==> src/rtl/sort_pkg.sv <==
// Shared types and sizing for the sequential 8-word descending sorter.
package sort_pkg;
  localparam int WIDTH = 16;
  localparam int N     = 8;
  localparam int PH_W  = $clog2(N);

  typedef enum logic [1:0] {
    IDLE = 2'd0,
    SORT = 2'd1,
    DONE = 2'd2
  } state_e;
endpackage

==> src/rtl/sort8_desc_seq_cmp_swap_w.sv <==
// Combinational compare-swap cell: larger word leaves on hi when enabled.
module cmp_swap_w #(
  parameter int W = 16
) (
  input  logic [W-1:0] a,
  input  logic [W-1:0] b,
  input  logic         en,
  output logic [W-1:0] hi,
  output logic [W-1:0] lo,
  output logic         swp
);
  // Equal words never swap, so the ordering of duplicates is preserved.
  assign swp = en & (a < b);
  assign hi  = swp ? b : a;
  assign lo  = swp ? a : b;
endmodule

==> src/rtl/sort8_desc_seq.sv <==
// Odd-even transposition sorter: parallel load, N phases, then hold result.
// Handshakes: a transfer happens on a rising edge where valid and ready are both high.
module sort8_desc_seq
  import sort_pkg::*;
#(
  parameter int W  = sort_pkg::WIDTH,
  parameter int NW = sort_pkg::N
) (
  input  logic            clk,
  input  logic            rst,
  input  logic            in_valid,
  output logic            in_ready,
  input  logic [NW*W-1:0] in_data,
  output logic            out_valid,
  input  logic            out_ready,
  output logic [NW*W-1:0] out_data,
  output logic [NW-2:0]   swap_flags
);
  state_e          state_q, state_d;
  logic [PH_W-1:0] phase_q, phase_d;
  logic [W-1:0]    w_q [NW];
  logic [W-1:0]    w_d [NW];

  logic [NW-2:0]   pair_en;
  logic [W-1:0]    hi   [NW-1];
  logic [W-1:0]    lo   [NW-1];
  logic [NW-2:0]   swp;

  // Pair (k,k+1) is compared when k has the same parity as the phase.
  always_comb begin
    pair_en = '0;
    for (int k = 0; k < NW-1; k++) begin
      pair_en[k] = (state_q == SORT) && (phase_q[0] == k[0]);
    end
  end

  for (genvar k = 0; k < NW-1; k++) begin : g_cell
    cmp_swap_w #(.W(W)) u_cell (
      .a   (w_q[k]),
      .b   (w_q[k+1]),
      .en  (pair_en[k]),
      .hi  (hi[k]),
      .lo  (lo[k]),
      .swp (swp[k])
    );
  end

  always_comb begin
    state_d = state_q;
    phase_d = phase_q;
    for (int i = 0; i < NW; i++) w_d[i] = w_q[i];
    case (state_q)
      IDLE: begin
        if (in_valid) begin
          for (int i = 0; i < NW; i++) w_d[i] = in_data[i*W +: W];
          phase_d = '0;
          state_d = SORT;
        end
      end
      SORT: begin
        // Enabled pairs are disjoint, so each word takes at most one cell output.
        for (int i = 0; i < NW; i++) begin
          if (i > 0 && pair_en[i-1])       w_d[i] = lo[i-1];
          else if (i < NW-1 && pair_en[i]) w_d[i] = hi[i];
        end
        phase_d = phase_q + 1'b1;
        if (phase_q == PH_W'(NW-1)) state_d = DONE;
      end
      DONE: begin
        if (out_ready) state_d = IDLE;
      end
      default: state_d = IDLE;
    endcase
  end

  always_ff @(posedge clk) begin
    if (rst) begin
      state_q <= IDLE;
      phase_q <= '0;
      for (int i = 0; i < NW; i++) w_q[i] <= '0;
    end else begin
      state_q <= state_d;
      phase_q <= phase_d;
      for (int i = 0; i < NW; i++) w_q[i] <= w_d[i];
    end
  end

  always_comb begin
    out_data = '0;
    for (int i = 0; i < NW; i++) out_data[i*W +: W] = w_q[i];
  end

  assign in_ready   = (state_q == IDLE) && !rst;
  assign out_valid  = (state_q == DONE);
  assign swap_flags = swp;
endmodule

==> config.mk <==
export PLATFORM = asap7
export DESIGN_NAME = sort8_desc_seq
export DESIGN_NICKNAME = d
export VERILOG_FILES = /design/src/rtl/sort_pkg.sv /design/src/rtl/sort8_desc_seq_cmp_swap_w.sv /design/src/rtl/sort8_desc_seq.sv
export SDC_FILE = /design/constraint.sdc
export NUM_CORES = 1
export LEC_CHECK = 0
export ABC_CLOCK_PERIOD_IN_PS = 430
export BUFFER_PORTS_ARGS = -buffer_cell BUFx4_ASAP7_75t_R
export CAP_MARGIN = 0
export CELL_PAD_IN_SITES_DETAIL_PLACEMENT = 0
export CELL_PAD_IN_SITES_GLOBAL_PLACEMENT = 2
export CORE_ASPECT_RATIO = 0.7
export CORE_MARGIN = 1.2
export CORE_UTILIZATION = 33
export CORNER = TC
export CTS_CLUSTER_DIAMETER = 8
export DETAILED_ROUTE_END_ITERATION = 8
export MAX_ROUTING_LAYER = M5
export PLACE_DENSITY_LB_ADDON = 0.1
export SLEW_MARGIN = 20
export SYNTH_ARGS = -nofsm -noshare
export SYNTH_HDL_FRONTEND = slang
export SYNTH_SLANG_ARGS = --single-unit
==> constraint.sdc <==
# times in ps, capacitances in fF
create_clock -name clk -period 430 [get_ports clk]
set_clock_uncertainty 5 [all_clocks]
set_input_delay 129 -clock clk [delete_from_list [all_inputs] [get_ports clk]]
set_output_delay 129 -clock clk [all_outputs]
set_load 5 [all_outputs]
# [Yosys cells after proc, flatten, opt, wreduce, memory -nomap -nowiden]
# Memory sizes are Yosys's and may differ from the RTL's.
# Index checks and enable logic that the tools add are counted.
[word_totals] ff_bits=5 ram_bits=128 out_inout_bits=137 n_memories=1
[classes] add_sub_neg=1 magnitude_cmp=7 eq_ne=6 n_mux=47 n_bitwise=16 reduce_logical=8
[memory_table] name="w_q" words=8 width=16 rd=8 rd_clocked_by_memory_dff=0 wr=8 line_no="sort8_desc_seq.sv:21" rtl="logic [W-1:0] w_q [NW];"
[op_table] cell="two-way mux 16 bit" count=36
[op_table] cell="one-hot mux 128 bit (2 select lines)" count=1
[op_table] cell="two-way mux 128 bit" count=1
[op_table] cell="less-than comparator 16 bit" count=7
[op_table] cell="OR 1 bit" count=8
[op_table] cell="bitwise AND 1 bit" count=7
[op_table] cell="two-way mux 2 bit" count=3
[op_table] cell="one-hot mux 2 bit (3 select lines)" count=1
[op_table] cell="one-hot mux 3 bit (2 select lines)" count=1
[op_table] cell="inequality test 2 x 1 -> 1 bit (second input constant)" count=2
[op_table] cell="adder 3 x 1 -> 3 bit (second input constant)" count=1
[op_table] cell="equality test 3 bit (second input constant)" count=1
[op_table] cell="logical AND 1 bit" count=3
[op_table] cell="two-way mux 1 bit" count=3
[op_table] cell="two-way mux 3 bit" count=1
[op_table] cell="AND reduction 3 bit" count=1
[op_table] cell="equality test 2 x 1 -> 1 bit (second input constant)" count=1
[op_table] cell="equality test 2 bit (second input constant)" count=1
[op_table] cell="logical NOT 2 bit" count=1
[op_table] cell="inequality test 2 bit (second input constant)" count=1
[op_table] cell="AND reduction 2 bit" count=1
[op_table] cell="nonzero test 2 bit" count=1
[op_table] cell="logical NOT 1 bit" count=1
[op_table] cell="NOT 1 bit" count=1

# [Longest topological paths before layout]
# Gate-level depths: netlist (run 1).
[depth] ltp_word=8 ltp_mapped=11

# [Modules after synthesis]
# A second synthesis (run 1) with hierarchy kept.
[unflattened] hier_cells=2388 area_unflattened_um2=269.016
[modules_own_cells] module="cmp_swap_w" instances=7 cells_each=208 area_each_um2=22.045
[modules_own_cells] module="sort8_desc_seq" instances=1 cells_each=932 area_each_um2=114.701

# [Worst setup path before layout (run 1)]
# No wires, ideal clock.
[synth_timing] kind="register -> output" startpoint="mem w_q[7][3], in the netlist w_q[1][51]" endpoint="out swap_flags[6]" t_arrival_ps=356.3 path_slack_ps=-60.3 path_stages_with_launch=10 path_buffers=2 cell_sequence="DFFHQNx1 INVx1 AO222x2 OA22x2 OA211x2 OR3x1 NAND2x1 BUFx2 INVx1 BUFx2"
[synth_lines] item="start: declaration" line_no="sort8_desc_seq.sv:21"
[synth_lines] item="end: declaration" line_no="sort8_desc_seq.sv:17" rtl="output logic [NW-2:0] swap_flags"

==> PnR_summary.wiki, run 1 <==
{| class="wikitable"
! Metric !! Value
|-
| Result of the run || finished, violations left
|-
| Failing checks || setup timing
|-
| Share of total power consumed by net switching || 0.383
|-
| Total Die Area || between 600 and 700 um2
|-
| Max transition margin || 0.216
|-
| Portion of the post-synthesis area used by sequential elements || 0.235
|-
| Count of final max-slew check failures || 0
|-
| Area of combinational cells with multiple inputs || approximately 110 um2
|-
| Net count reported at finish || 1734
|-
| CP endpoint kind || output port
|-
| Pin slew with the least headroom to its limit || 251 ps
|-
| Arr. time, crit path || 368 ps
|-
| Overall die height || ~21 um
|-
| Placeable core region || between 400 and 500 um2
|-
| Most instantiated library cell after synthesis || OA211x2_ASAP7_75t_R
|-
| Compound-Gate Fraction of Synth Area || 0.436
|-
| Data required time at the worst endpoint || roughly 300 ps
|-
| Number of antenna repair diodes || 0
|-
| Wirelength, routed || roughly 6200 um
|-
| Path class of the lowest-slack min-delay path || flip-flop to flip-flop
|-
| Synthesis-to-finish area growth || 28.5%
|-
| Post-synth top area share || 0.235
|-
| Placer congestion estimate || about 0.68
|-
| Maximum frequency from static timing analysis || 1990 MHz
|-
| Drt initial violations || between 300 and 400
|-
| Hold-fix buffer count after cts || 0
|-
| Reg2reg path depth || 9
|-
| Worst-path maximum fanout || 3
|-
| Net Sw Power || around 940 uW
|-
| GRT Overall Usage || 0.152
|-
| Num CTS Buffers || 17
|-
| Final hold vios || 0
|-
| Leakage power total || around 190 nW
|-
| Final antenna-violating net count || 0
|-
| Launch instance of the worst min-delay path || w_q[1][0]
|-
| Count of fill cells added during filler insertion || around 2500
|-
| Residual DRC count || 0
|-
| Design internal power || around 1.5 mW
|-
| Overall via count from detail_route || 15100
|-
| Endpoint with the worst hold slack || w_q[1][0]
|-
| RSZ-0062 raised after global routing || yes
|-
| Post-DR vias/cell || 8.47
|-
| Fraction of layout instances using a drive strength above 1 || 0.516
|-
| Setup crit start kind || flip-flop
|-
| Final Cycle Share || 1.17
|-
| Power density normalized to cell area || 11600 mW/mm2
|-
| Via count of the first global-routing pass || roughly 13000
|-
| Cell depth of the worst min-delay path || 1
|-
| Sequential cell area || around 39 um2
|-
| Share of total power in sequential cells || 0.236
|-
| Count of standard-cell rows || a little under 70
|-
| Initial cell density of the core || 0.337
|-
| Count of placed standard cells in the final layout, fillers left out || between 1500 and 2000
|-
| Worst supply voltage drop on vdd || between 0.004 and 0.005 V
|-
| CP Class || flip-flop to output port
|-
| Simple-gate portion of the synthesized area || 0.162
|-
| Distinct cells, synth || 42
|-
| Max cap viols || 0
|-
| Ranking of synthesized cells by area || DFFHQNx1_ASAP7_75t_R (23%), OA211x2_ASAP7_75t_R (10%), AOI221x1_ASAP7_75t_R (10%)
|-
| Prevailing post-synth register cell || DFFHQNx1_ASAP7_75t_R
|-
| Post-Syn Area per Cell || 0.128 um2
|-
| Worst R2R Setup Slack || ~15 ps
|-
| Final Setup Violations || 7
|-
| First-pass DRT Iterations || 4
|-
| Net count after synthesis || approximately 1400
|-
| CTS tree || done
|-
| Minimum setup slack after placement || approximately 3.7 ps
|-
| Syn Inst Count || around 1300
|-
| Count of input and output buffers || around 270
|-
| CTS root buffer || BUFx8_ASAP7_75t_R
|-
| Power share of the clock group || 0.238
|-
| Deepest level of the CTS H-tree || 4
|-
| Fraction of power consumed by combinational cells || 0.525
|-
| Insertion delay of the later-clocked pin in the worst-skew pair || 82 ps
|-
| Post-synth ARST share || 0
|-
| Number of clock sinks || between 100 and 150
|-
| List of most frequent post-synthesis cells || OA211x2_ASAP7_75t_R (143), INVx1_ASAP7_75t_R (136), BUFx2_ASAP7_75t_R (134)
|-
| Netlist area before placement || 165 um2
|-
| Wire length of the first global-routing pass || just under 9000 um
|-
| Dominant combinational cell family by area after synthesis || compound AO/OA/AOI/OAI gates
|-
| Worst-case setup margin in the final layout || -72.1 ps
|-
| Time the final worst path needs with I/O delays and setup || around 500 ps
|-
| Detailed-placement wirelength estimate || between 4000 and 5000 um
|-
| Xor/xnor cell area share of the yosys netlist || 0.0579
|-
| # IOs || 269
|-
| Final total power || about 2.5 mW
|-
| Largest net degree at the start of global routing || 113
|-
| Average detailed-routed wire length per instance || ~3.5 um
|-
| Reg2Reg Capture Point || w_q[1][33]
|-
| Congestion Overflow GR || 0
|-
| Reg2reg start || w_q[1][43]
|-
| Leading area contributor after synthesis || DFFHQNx1_ASAP7_75t_R
|-
| Adder-cell share of the synthesized area || 0.00318
|-
| Number of cells in the design after placement || 1714
|-
| Clock Tree Buf Depth || 2
|-
| Clk pin slew, worst setup/hold paths || roughly 14 ps
|-
| Synthesis Warnings || 1
|-
| Horizontal extent of the die || a little under 30 um
|-
| Flops & latches, synth || ~130
|}
==> logic make-up after synthesis <==
| logic type | Yosys count |
|---|---|
| AO/OA/AOI/OAI | 511 |
| XOR/XNOR | 59 |
| adder cells (fa/ha/maj) | 4 |
| buffers and inverters | 289 |
| flip-flops | 133 |
| AND/OR/NAND/NOR | 292 |
==> registers in the layout, indices dropped and copies added, names as in the netlist <==
register	cells
state_q	2
phase_q	3
w_q	128
==> through the flow <==
| step | TNS, ps | utilization | instance area, um2 | hold slack [ps] |
|---|---|---|---|---|
| after floorplan | -13.7 | - | 166 | 56.9 |
| after global placement | 0 | 0.407 | 199 | 60.6 |
| after detailed placement | 0 | 0.407 | 199 | 61.1 |
| after CTS | -441 | 0.432 | 211 | 63.9 |
| after global routing | -496 | 0.433 | 212 | 67.0 |
| final | -416 | 0.433 | 212 | 64.5 |
==> layer usage <==
| layer | vias to the layer above | routed length [um] | GRT usage |
|---|---|---|---|
| M1 | 5371 | - | - |
| M2 | 8549 | 2880 | 0.313 |
| M3 | 991 | 2540 | 0.196 |
| M4 | 217 | 503 | 0.0320 |
| M5 | 0 | 237 | 0.0322 |
| M6 | 0 | 0 | - |
| M7 | - | 0 | - |
==> cell usage in the layout (no fill, tap or decap), drive strengths merged, types with 3 or more instances in the layout <==
| cell | n |
|---|---|
| AO221 | 39 |
| INV | 138 |
| AO21 | 57 |
| AND5 | 3 |
| DFFHQN | 133 |
| OR3 | 25 |
| OA221 | 16 |
| AO32 | 5 |
| AOI22 | 20 |
| AND3 | 27 |
| OAI21 | 6 |
| XNOR2 | 53 |
| XOR2 | 6 |
| NOR2 | 7 |
| NAND2 | 134 |
| OA211 | 143 |
| BUF | 478 |
| AND4 | 24 |
| AND2 | 66 |
| AOI21 | 28 |
| OA21 | 30 |
| AO22 | 30 |
| MAJ | 4 |
| AOI211 | 49 |
| AOI221 | 81 |
==> power groups by stage <==
stage,registers (mW),logic (mW),clock network (mW)
floorplan,0.559,0.902,0
global placement,0.589,1.23,0
detailed placement,0.589,1.23,0
finish,0.579,1.29,0.584
global route,0.584,1.34,0.601
CTS,0.578,1.28,0.586
==> worst max-delay path by stage <==
stage	depth (start not counted)	slack, ps	end	startpoint
6_report	8	-72	swap_flags[2]	w_q[0][55]
5_1_grt	8	-81	swap_flags[2]	w_q[0][54]
4_1_cts	8	-72	swap_flags[2]	w_q[0][55]
3_5_place_dp	9	4	w_q[0][60]	in_valid
3_3_place_gp	8	6	swap_flags[2]	w_q[0][55]
2_1_floorplan	9	-9	swap_flags[6]	w_q[1][50]
==> area by class of cell <==
type / instances / area share
repair buffers: 447 / 0.211
inverters: 137 / 0.0300
well taps: 171 / 0.0235
clock inverters: 1 / 0.000344
clock buffers: 31 / 0.0387
multi-input cells: 866 / 0.513
flip-flops and latches: 133 / 0.183
==> critical path, cell delays in order, from the launching register on <==
cell	delay, ps
DFFHQNx1_ASAP7_75t_R	59
BUFx6f_ASAP7_75t_R	26
XNOR2x1_ASAP7_75t_R	19
OA211x2_ASAP7_75t_R	37
OA211x2_ASAP7_75t_R	35
AO221x1_ASAP7_75t_R	37
AO221x1_ASAP7_75t_R	34
NOR2x1_ASAP7_75t_R	16
BUFx6f_ASAP7_75t_R	22
==> repair_timing <==
action | 4_1_cts | 5_1_grt
resized for setup | 30 | 0
setup endpoints to repair | 7 | 7
setup buffers | 36 | 3
pin swaps | 27 | 16
(Power assumes the default switching activity.)
==> run 2: changes to the inputs <==
--- a/config.mk
+++ b/config.mk
@@ -17,7 +17,8 @@
 export CTS_CLUSTER_DIAMETER = 8
 export DETAILED_ROUTE_END_ITERATION = 8
 export MAX_ROUTING_LAYER = M5
-export PLACE_DENSITY_LB_ADDON = 0.1
+export PLACE_DENSITY = 0.86
+export RECOVER_POWER = 25
 export SLEW_MARGIN = 20
 export SYNTH_ARGS = -nofsm -noshare
 export SYNTH_HDL_FRONTEND = slang
==> run 2 against run 1 <==
The flow still finishes with violations (setup timing). Clock-buffer cell count shrank 8. Sequential share of layout area is 0.074 points higher. Worst setup slack got worse by 0.98 ps. Register-to-register slack got worse by 2 ps. Flip-flop and latch count unchanged. Wire length is 6.2% lower. Utilization shrank 0.22 points. Critical endpoint is now swap_flags[3]. Clock power shrank 7.7%. Design area fell by 0.52%. Via count decreased by 0.94%.
==> PnR_summary.wiki, run 2 (same netlist as run 1, synthesis figures left out) <==
{| class="wikitable"
! Metric !! Value
|-
| Worst-case setup margin in the final layout || -73.1 ps (-0.985 ps)
|-
| Residual DRC count || 0 (unchanged)
|-
| Final Cycle Share || 1.17 (+0.00229)
|-
| Pin slew with the least headroom to its limit || 223 ps (-28.3 ps)
|-
| Overall die height || 21.1 um (unchanged)
|-
| Total negative slack || -418 ps (-2.59 ps)
|-
| Post-DR vias/cell || 8.40 (-0.83%)
|-
| Fraction of layout instances using a drive strength above 1 || 0.508 (-0.00804)
|-
| M4 routed WL || 723 um (+44%)
|-
| CTS tree || done
|-
| Final core occ || 0.431 (-0.00223)
|-
| Clk pin slew, worst setup/hold paths || 13 ps (about the same)
|-
| Cells along the critical path || XNOR2x2 -> OA211x2 -> OA211x2 -> AO221x1 -> AND4x1 -> AOI211x1 -> BUFx5
|-
| RSZ-0062 raised after global routing || yes
|-
| Minimum setup slack after placement || 5.14 ps (+1.40 ps)
|-
| Final antenna-violating net count || 0 (unchanged)
|-
| Power density normalized to cell area || 11300 mW/mm2 (-2.2%)
|-
| Path class of the lowest-slack min-delay path || flip-flop to flip-flop
|-
| Commonest non-fill, non-tap cell in the layout || BUFx4_ASAP7_75t_R
|-
| Congestion Overflow GR || 0 (unchanged)
|-
| Routed length on M3 || 2480 um (-2.6%)
|-
| CTS root buffer || BUFx8_ASAP7_75t_R
|-
| Cell area after layout || 211 um2 (-0.52%)
|-
| Wirelength, routed || 5780 um (-6.2%)
|-
| Maximum frequency from static timing analysis || 1990 MHz (-0.20%)
|-
| Net count reported at finish || 1732 (-0.12%)
|-
| Most repeated library cell on the critical path || OA211x2_ASAP7_75t_R
|-
| M2 WL || 2370 um (-18%)
|-
| Number of antenna repair diodes || 0 (unchanged)
|-
| Max cap viols || 0 (unchanged)
|-
| CP endpoint kind || output port
|-
| Worst-path maximum fanout || 4 (+1)
|-
| Final hold vios || 0 (unchanged)
|-
| Result of the run || finished, violations left
|-
| Drt initial violations || 379 (-4.5%)
|-
| Max transition margin || 0.304 (+0.0884)
|-
| Placer congestion estimate || 0.685 (+0.15%)
|-
| Worst R2R Setup Slack || 13 ps (-2 ps)
|-
| Largest registers || w_q: 128 flops, phase_q: 3 flops, state_q: 2 flops
|-
| Count of standard-cell rows || 68 (unchanged)
|-
| Count of fill cells added during filler insertion || 2437 (-2.9%)
|-
| Failing checks || setup timing
|-
| Placeable core region || 490 um2 (unchanged)
|-
| First-pass DRT Iterations || 4 (unchanged)
|-
| GRT Overall Usage || 0.141 (-0.0105)
|-
| Count of final max-slew check failures || 0 (unchanged)
|-
| Sequential cell area || 38.9 um2 (-0.11%)
|-
| Crit-path slowest cell || DFFHQNx1_ASAP7_75t_R
|-
| Final Setup Violations || 7 (unchanged)
|-
| Clock Tree Buf Depth || 2 (unchanged)
|-
| Count of input and output buffers || 268 (unchanged)
|-
| Insertion delay of the later-clocked pin in the worst-skew pair || 83 ps (about the same)
|-
| Horizontal extent of the die || 29.1 um (unchanged)
|-
| # IOs || 269 (unchanged)
|-
| Leakage power total || 187 nW (-1.5%)
|-
| Deepest level of the CTS H-tree || 4 (unchanged)
|-
| CP Class || flip-flop to output port
|-
| Average detailed-routed wire length per instance || 3.24 um (-6.1%)
|-
| Synthesis-to-finish area growth || 27.9%
|-
| Commonest non-fill, non-tap cells in the layout || BUFx4_ASAP7_75t_R (261), BUFx3_ASAP7_75t_R (151), OA211x2_ASAP7_75t_R (143)
|-
| Data required time at the worst endpoint || 296 ps (about the same)
|-
| Flip-flop count of the largest register after layout || 128 (unchanged)
|-
| Area of combinational cells with multiple inputs || 109 um2 (unchanged)
|-
| Wire length of the first global-routing pass || 8290 um (-4.9%)
|-
| Highest cell delay on the worst timing path || 68 ps (+9 ps)
|-
| Total Die Area || 615 um2 (unchanged)
|-
| Initial cell density of the core || 0.337 (unchanged)
|-
| Num CTS Buffers || 17 (unchanged)
|-
| Area after detailed placement || 199 um2 (-0.41%)
|-
| Arr. time, crit path || 369 ps (about the same)
|-
| Setup crit start kind || flip-flop
|-
| Time the final worst path needs with I/O delays and setup || 503 ps (+0.985 ps)
|-
| Via count of the first global-routing pass || 13100 (-0.15%)
|-
| Register name with the most flops || w_q
|-
| Number of clock sinks || 133 (unchanged)
|-
| Detailed-placement wirelength estimate || 4520 um (-6.6%)
|-
| Overall via count from detail_route || 15000 (-0.94%)
|-
| Largest net degree at the start of global routing || 113 (unchanged)
|-
| Worst supply voltage drop on vdd || 0.00503 V (+6.7%)
|}
## run 2: power by group
group	internal, mW	leakage (nW)	total, mW	switching, mW
combinational	0.616	145	1.27	0.655
sequential	0.485	30.5	0.573	0.0883
clock	0.340	11.7	0.539	0.199
total	1.44	187	2.38	0.942
## run 2: repair_timing
| item | CTS | global route |
|---|---|---|
| setup buffers | 33 | 7 |
| pin swaps | 22 | 14 |
| hold buffers | 0 | 0 |
| resized for setup | 24 | 0 |
| endpoints found under the setup margin | 7 | 20 |
## run 2: layout make-up
class | count | area share
Multi-Input combinational cell | 866 | 0.516
Timing Repair Buffer | 445 | 0.210
Sequential cell | 133 | 0.184
Clock buffer | 23 | 0.0315
Inverter | 137 | 0.0293
Tap cell | 171 | 0.0236
Clock inverter | 9 | 0.00553
## run 2: critical path, delay by kind of cell (launching register included)
kind                      cells  cell delay [ps]
DFF                           1               68
buffers and inverters         1               31
AOI/OAI and AO/OA             4              128
and+or+nand+nor               1               21
xor gates and xnor gates      1               42
## run 2: worst paths after layout
kind / endpoint / depth (start not counted) / from
setup / recovery: swap_flags[3] / 7 / w_q[0][55]
hold / removal: w_q[1][0] / 1 / w_q[1][0]
setup reg to reg: w_q[1][36] / 9 / w_q[1][43]
hold reg to reg: w_q[1][0] / 1 / w_q[1][0]
## run 2: per-layer routing
layer,global-route usage,share of wire
M2,0.267,0.41
M3,0.191,0.43
M4,0.0487,0.13
M5,0.0266,0.036
M6,-,0
M7,-,0
## run 2: stage by stage
step | power, mW | hold slack (ps) | std cells
after floorplan | 1.46 | 56.9 | 1288
after global routing | 2.44 | 62.3 | 1784
after detailed placement | 1.80 | 60.8 | 1710
after CTS | 2.37 | 61.4 | 1775
final | 2.38 | 62.1 | 1784
after global placement | 1.80 | 59.7 | 1710
==> run 3: changes to the inputs <==
--- a/config.mk
+++ b/config.mk
@@ -16,6 +16,8 @@
 export CORNER = TC
 export CTS_CLUSTER_DIAMETER = 8
 export DETAILED_ROUTE_END_ITERATION = 8
+export GPL_ROUTABILITY_DRIVEN = 0
+export GPL_TIMING_DRIVEN = 0
 export MAX_ROUTING_LAYER = M5
 export PLACE_DENSITY = 0.86
 export RECOVER_POWER = 25
==> constraint.sdc (replaced) <==
# times in ps, capacitances in fF
create_clock -name clk -period 430 [get_ports clk]
set_clock_uncertainty 5 [all_clocks]
set_input_delay 0 -clock clk [delete_from_list [all_inputs] [get_ports clk]]
set_output_delay 0 -clock clk [all_outputs]
set_load 5 [all_outputs]
==> run 3 against run 2 <==
The run now ends clean. Largest power group unchanged. Largest cell class unchanged. Sequential power is essentially flat. Critical path depth grew 3. Critical endpoint is now w_q[0][51]. Cell count grew 20%. Via count grew 11%. Critical path type is now flip-flop to flip-flop.
==> PnR_summary.wiki, run 3 (same netlist as run 1, synthesis figures left out) <==
{| class="wikitable"
! Metric !! Value
|-
| Result of the run || completed
|-
| CP endpoint kind || flip-flop
|-
| Commonest non-fill, non-tap cell in the layout || BUFx2_ASAP7_75t_R
|-
| Fraction of layout instances using a drive strength above 1 || 0.595 (+0.0869)
|-
| Wire length of the first global-routing pass || 9110 um (+10%)
|-
| Synthesis-to-finish area growth || 42.3%
|-
| CTS tree || done
|-
| Data required time at the worst endpoint || 498 ps (+202 ps)
|-
| Count of final max-slew check failures || 0 (unchanged)
|-
| Maximum frequency from static timing analysis || 2380 MHz (+20%)
|-
| Reg2Reg Capture Point || w_q[0][51]
|-
| Cell depth of the worst min-delay path || 6 (+5)
|-
| Worst supply voltage drop on vdd || 0.00437 V (-13%)
|-
| Leakage power total || 207 nW (+11%)
|-
| Total Die Area || 615 um2 (unchanged)
|-
| RSZ-0062 raised after global routing || no
|-
| Count of standard-cell rows || 68 (unchanged)
|-
| Flip-flop count of the largest register after layout || 128 (unchanged)
|-
| First-pass DRT Iterations || 4 (unchanged)
|-
| Drt initial violations || 315 (-17%)
|-
| Max transition margin || 0.594 (+0.290)
|-
| Final hold vios || 0 (unchanged)
|-
| Commonest non-fill, non-tap cells in the layout || BUFx2_ASAP7_75t_R (478), BUFx4_ASAP7_75t_R (266), OA211x2_ASAP7_75t_R (143)
|-
| Endpoint with the worst hold slack || w_q[1][34]
|-
| # IOs || 269 (unchanged)
|-
| Overall die height || 21.1 um (unchanged)
|-
| Count of fill cells added during filler insertion || 2586 (+6.1%)
|-
| Placeable core region || 490 um2 (unchanged)
|-
| Num CTS Buffers || 17 (unchanged)
|-
| Count of placed standard cells in the final layout, fillers left out || 2137 (+20%)
|-
| Number of clock sinks || 133 (unchanged)
|-
| Initial cell density of the core || 0.337 (unchanged)
|-
| Largest net degree at the start of global routing || 17 (-85%)
|-
| Number of cells in the design after placement || 1726 (+0.94%)
|-
| GRT Overall Usage || 0.155 (+0.0139)
|-
| Detailed-placement wirelength estimate || 4970 um (+9.9%)
|-
| Clk pin slew, worst setup/hold paths || 14 ps (about the same)
|-
| Sequential cell area || 38.9 um2 (about the same)
|-
| Number of antenna repair diodes || 0 (unchanged)
|-
| Insertion delay of the later-clocked pin in the worst-skew pair || 81 ps (about the same)
|-
| Average detailed-routed wire length per instance || 2.96 um (-8.7%)
|-
| Worst-path maximum fanout || 10 (+6)
|-
| Setup crit start kind || flip-flop
|-
| Reg2reg path depth || 10 (+1)
|-
| Count of input and output buffers || 267 (-0.37%)
|-
| Worst R2R Setup Slack || 10 ps (-3 ps)
|-
| Residual DRC count || 0 (unchanged)
|-
| Path class of the lowest-slack min-delay path || input port to flip-flop
|-
| Register name with the most flops || w_q
|-
| Arr. time, crit path || 488 ps (+119 ps)
|-
| CTS root buffer || BUFx8_ASAP7_75t_R
|-
| Final Cycle Share || 0.977 (-0.193)
|-
| Net count reported at finish || 2085 (+20%)
|-
| Power density normalized to cell area || 10500 mW/mm2 (-7.1%)
|-
| CP Class || flip-flop to flip-flop
|-
| Area of combinational cells with multiple inputs || 109 um2 (+0.20%)
|-
| Pin slew with the least headroom to its limit || 130 ps (-92.7 ps)
|-
| Final Setup Violations || 0 (-7)
|-
| Final antenna-violating net count || 0 (unchanged)
|-
| Overall via count from detail_route || 16700 (+11%)
|-
| Post-DR vias/cell || 7.81 (-7.0%)
|-
| Horizontal extent of the die || 29.1 um (unchanged)
|-
| Max cap viols || 0 (unchanged)
|-
| Congestion Overflow GR || 0 (unchanged)
|-
| Deepest level of the CTS H-tree || 4 (unchanged)
|-
| Final core occ || 0.479 (+0.0484)
|-
| Launch instance of the worst min-delay path || in_data[98]
|-
| Time the final worst path needs with I/O delays and setup || 420 ps (-83.0 ps)
|-
| Clock Tree Buf Depth || 2 (unchanged)
|-
| Reg2reg start || w_q[0][62]
|-
| Wirelength, routed || 6320 um (+9.4%)
|-
| Largest registers || w_q: 128 flops, phase_q: 3 flops, state_q: 2 flops
|-
| Via count of the first global-routing pass || 15100 (+15%)
|}
[run 3: per-stage QoR]
stage / setup slack (ps) / TNS [ps] / power [mW] / hold slack [ps] / cell area (um2)
floorplan: 30.9 / 0 / 1.46 / 8.22 / 165
global route: 0.867 / 0 / 2.52 / 1.74 / 235
global placement: -0.400 / -0.400 / 1.76 / 33.7 / 197
finish: 9.90 / 0 / 2.46 / 3.80 / 235
CTS: 0.113 / 0 / 2.43 / 0.00958 / 233
detailed placement: -0.268 / -0.268 / 1.76 / 33.8 / 197
[run 3: layer usage]
layer | up-vias | wire length [um] | GRT usage
M5 | 0 | 239 | 0.0322
M7 | - | 0 | -
M6 | 0 | 0 | -
M3 | 1264 | 2800 | 0.221
M2 | 9120 | 2540 | 0.289
M4 | 238 | 750 | 0.0416
M1 | 6070 | - | -
[run 3: report_power, final]
group / leakage (nW) / switching (mW) / internal (mW)
clock network: 12.5 / 0.191 / 0.380
logic: 164 / 0.680 / 0.641
registers: 30.5 / 0.0847 / 0.486
total: 207 / 0.956 / 1.51
[run 3: critical path: stages, from the launching register on]
cell and delay, ps:
DFFHQNx1_ASAP7_75t_R 49, BUFx2_ASAP7_75t_R 35, XNOR2x1_ASAP7_75t_R 30, AND4x1_ASAP7_75t_R 43, AND5x2_ASAP7_75t_R 39, AND2x2_ASAP7_75t_R 22
AOI221x1_ASAP7_75t_R 61, NAND2x2_ASAP7_75t_R 43, BUFx6f_ASAP7_75t_R 31, AOI221x1_ASAP7_75t_R 21, BUFx2_ASAP7_75t_R 27
[run 3: worst max path at each step]
stage                          endpoint  slack (ps)  cells after the start       start
after global placement    swap_flags[6]        -0.4                     11  w_q[1][45]
after CTS                 swap_flags[5]         0.1                     11  w_q[1][36]
final                        w_q[0][51]          10                     10  w_q[0][62]
after detailed placement  swap_flags[6]        -0.3                     11  w_q[1][45]
after global routing         w_q[0][52]         0.9                     10  state_q[0]
after floorplan              w_q[1][29]          31                      9  w_q[1][21]
[run 3: what timing repair did]
item                       CTS  global route
setup endpoints to repair    2            49
pin swaps                    2             9
setup buffers               17            13
cloned                       0             0
hold endpoints to repair   131             0
hold buffers               350             0
resized for setup           22            19
[run 3: area by class of cell]
cell class / count / share of cell area
timing repair buffer: 647 / 0.237
tap: 171 / 0.0212
clock inverter: 6 / 0.00217
clock buffer: 26 / 0.0323
multi-input combinational: 866 / 0.465
buffer: 151 / 0.0518
sequential: 133 / 0.166
inverter: 137 / 0.0258
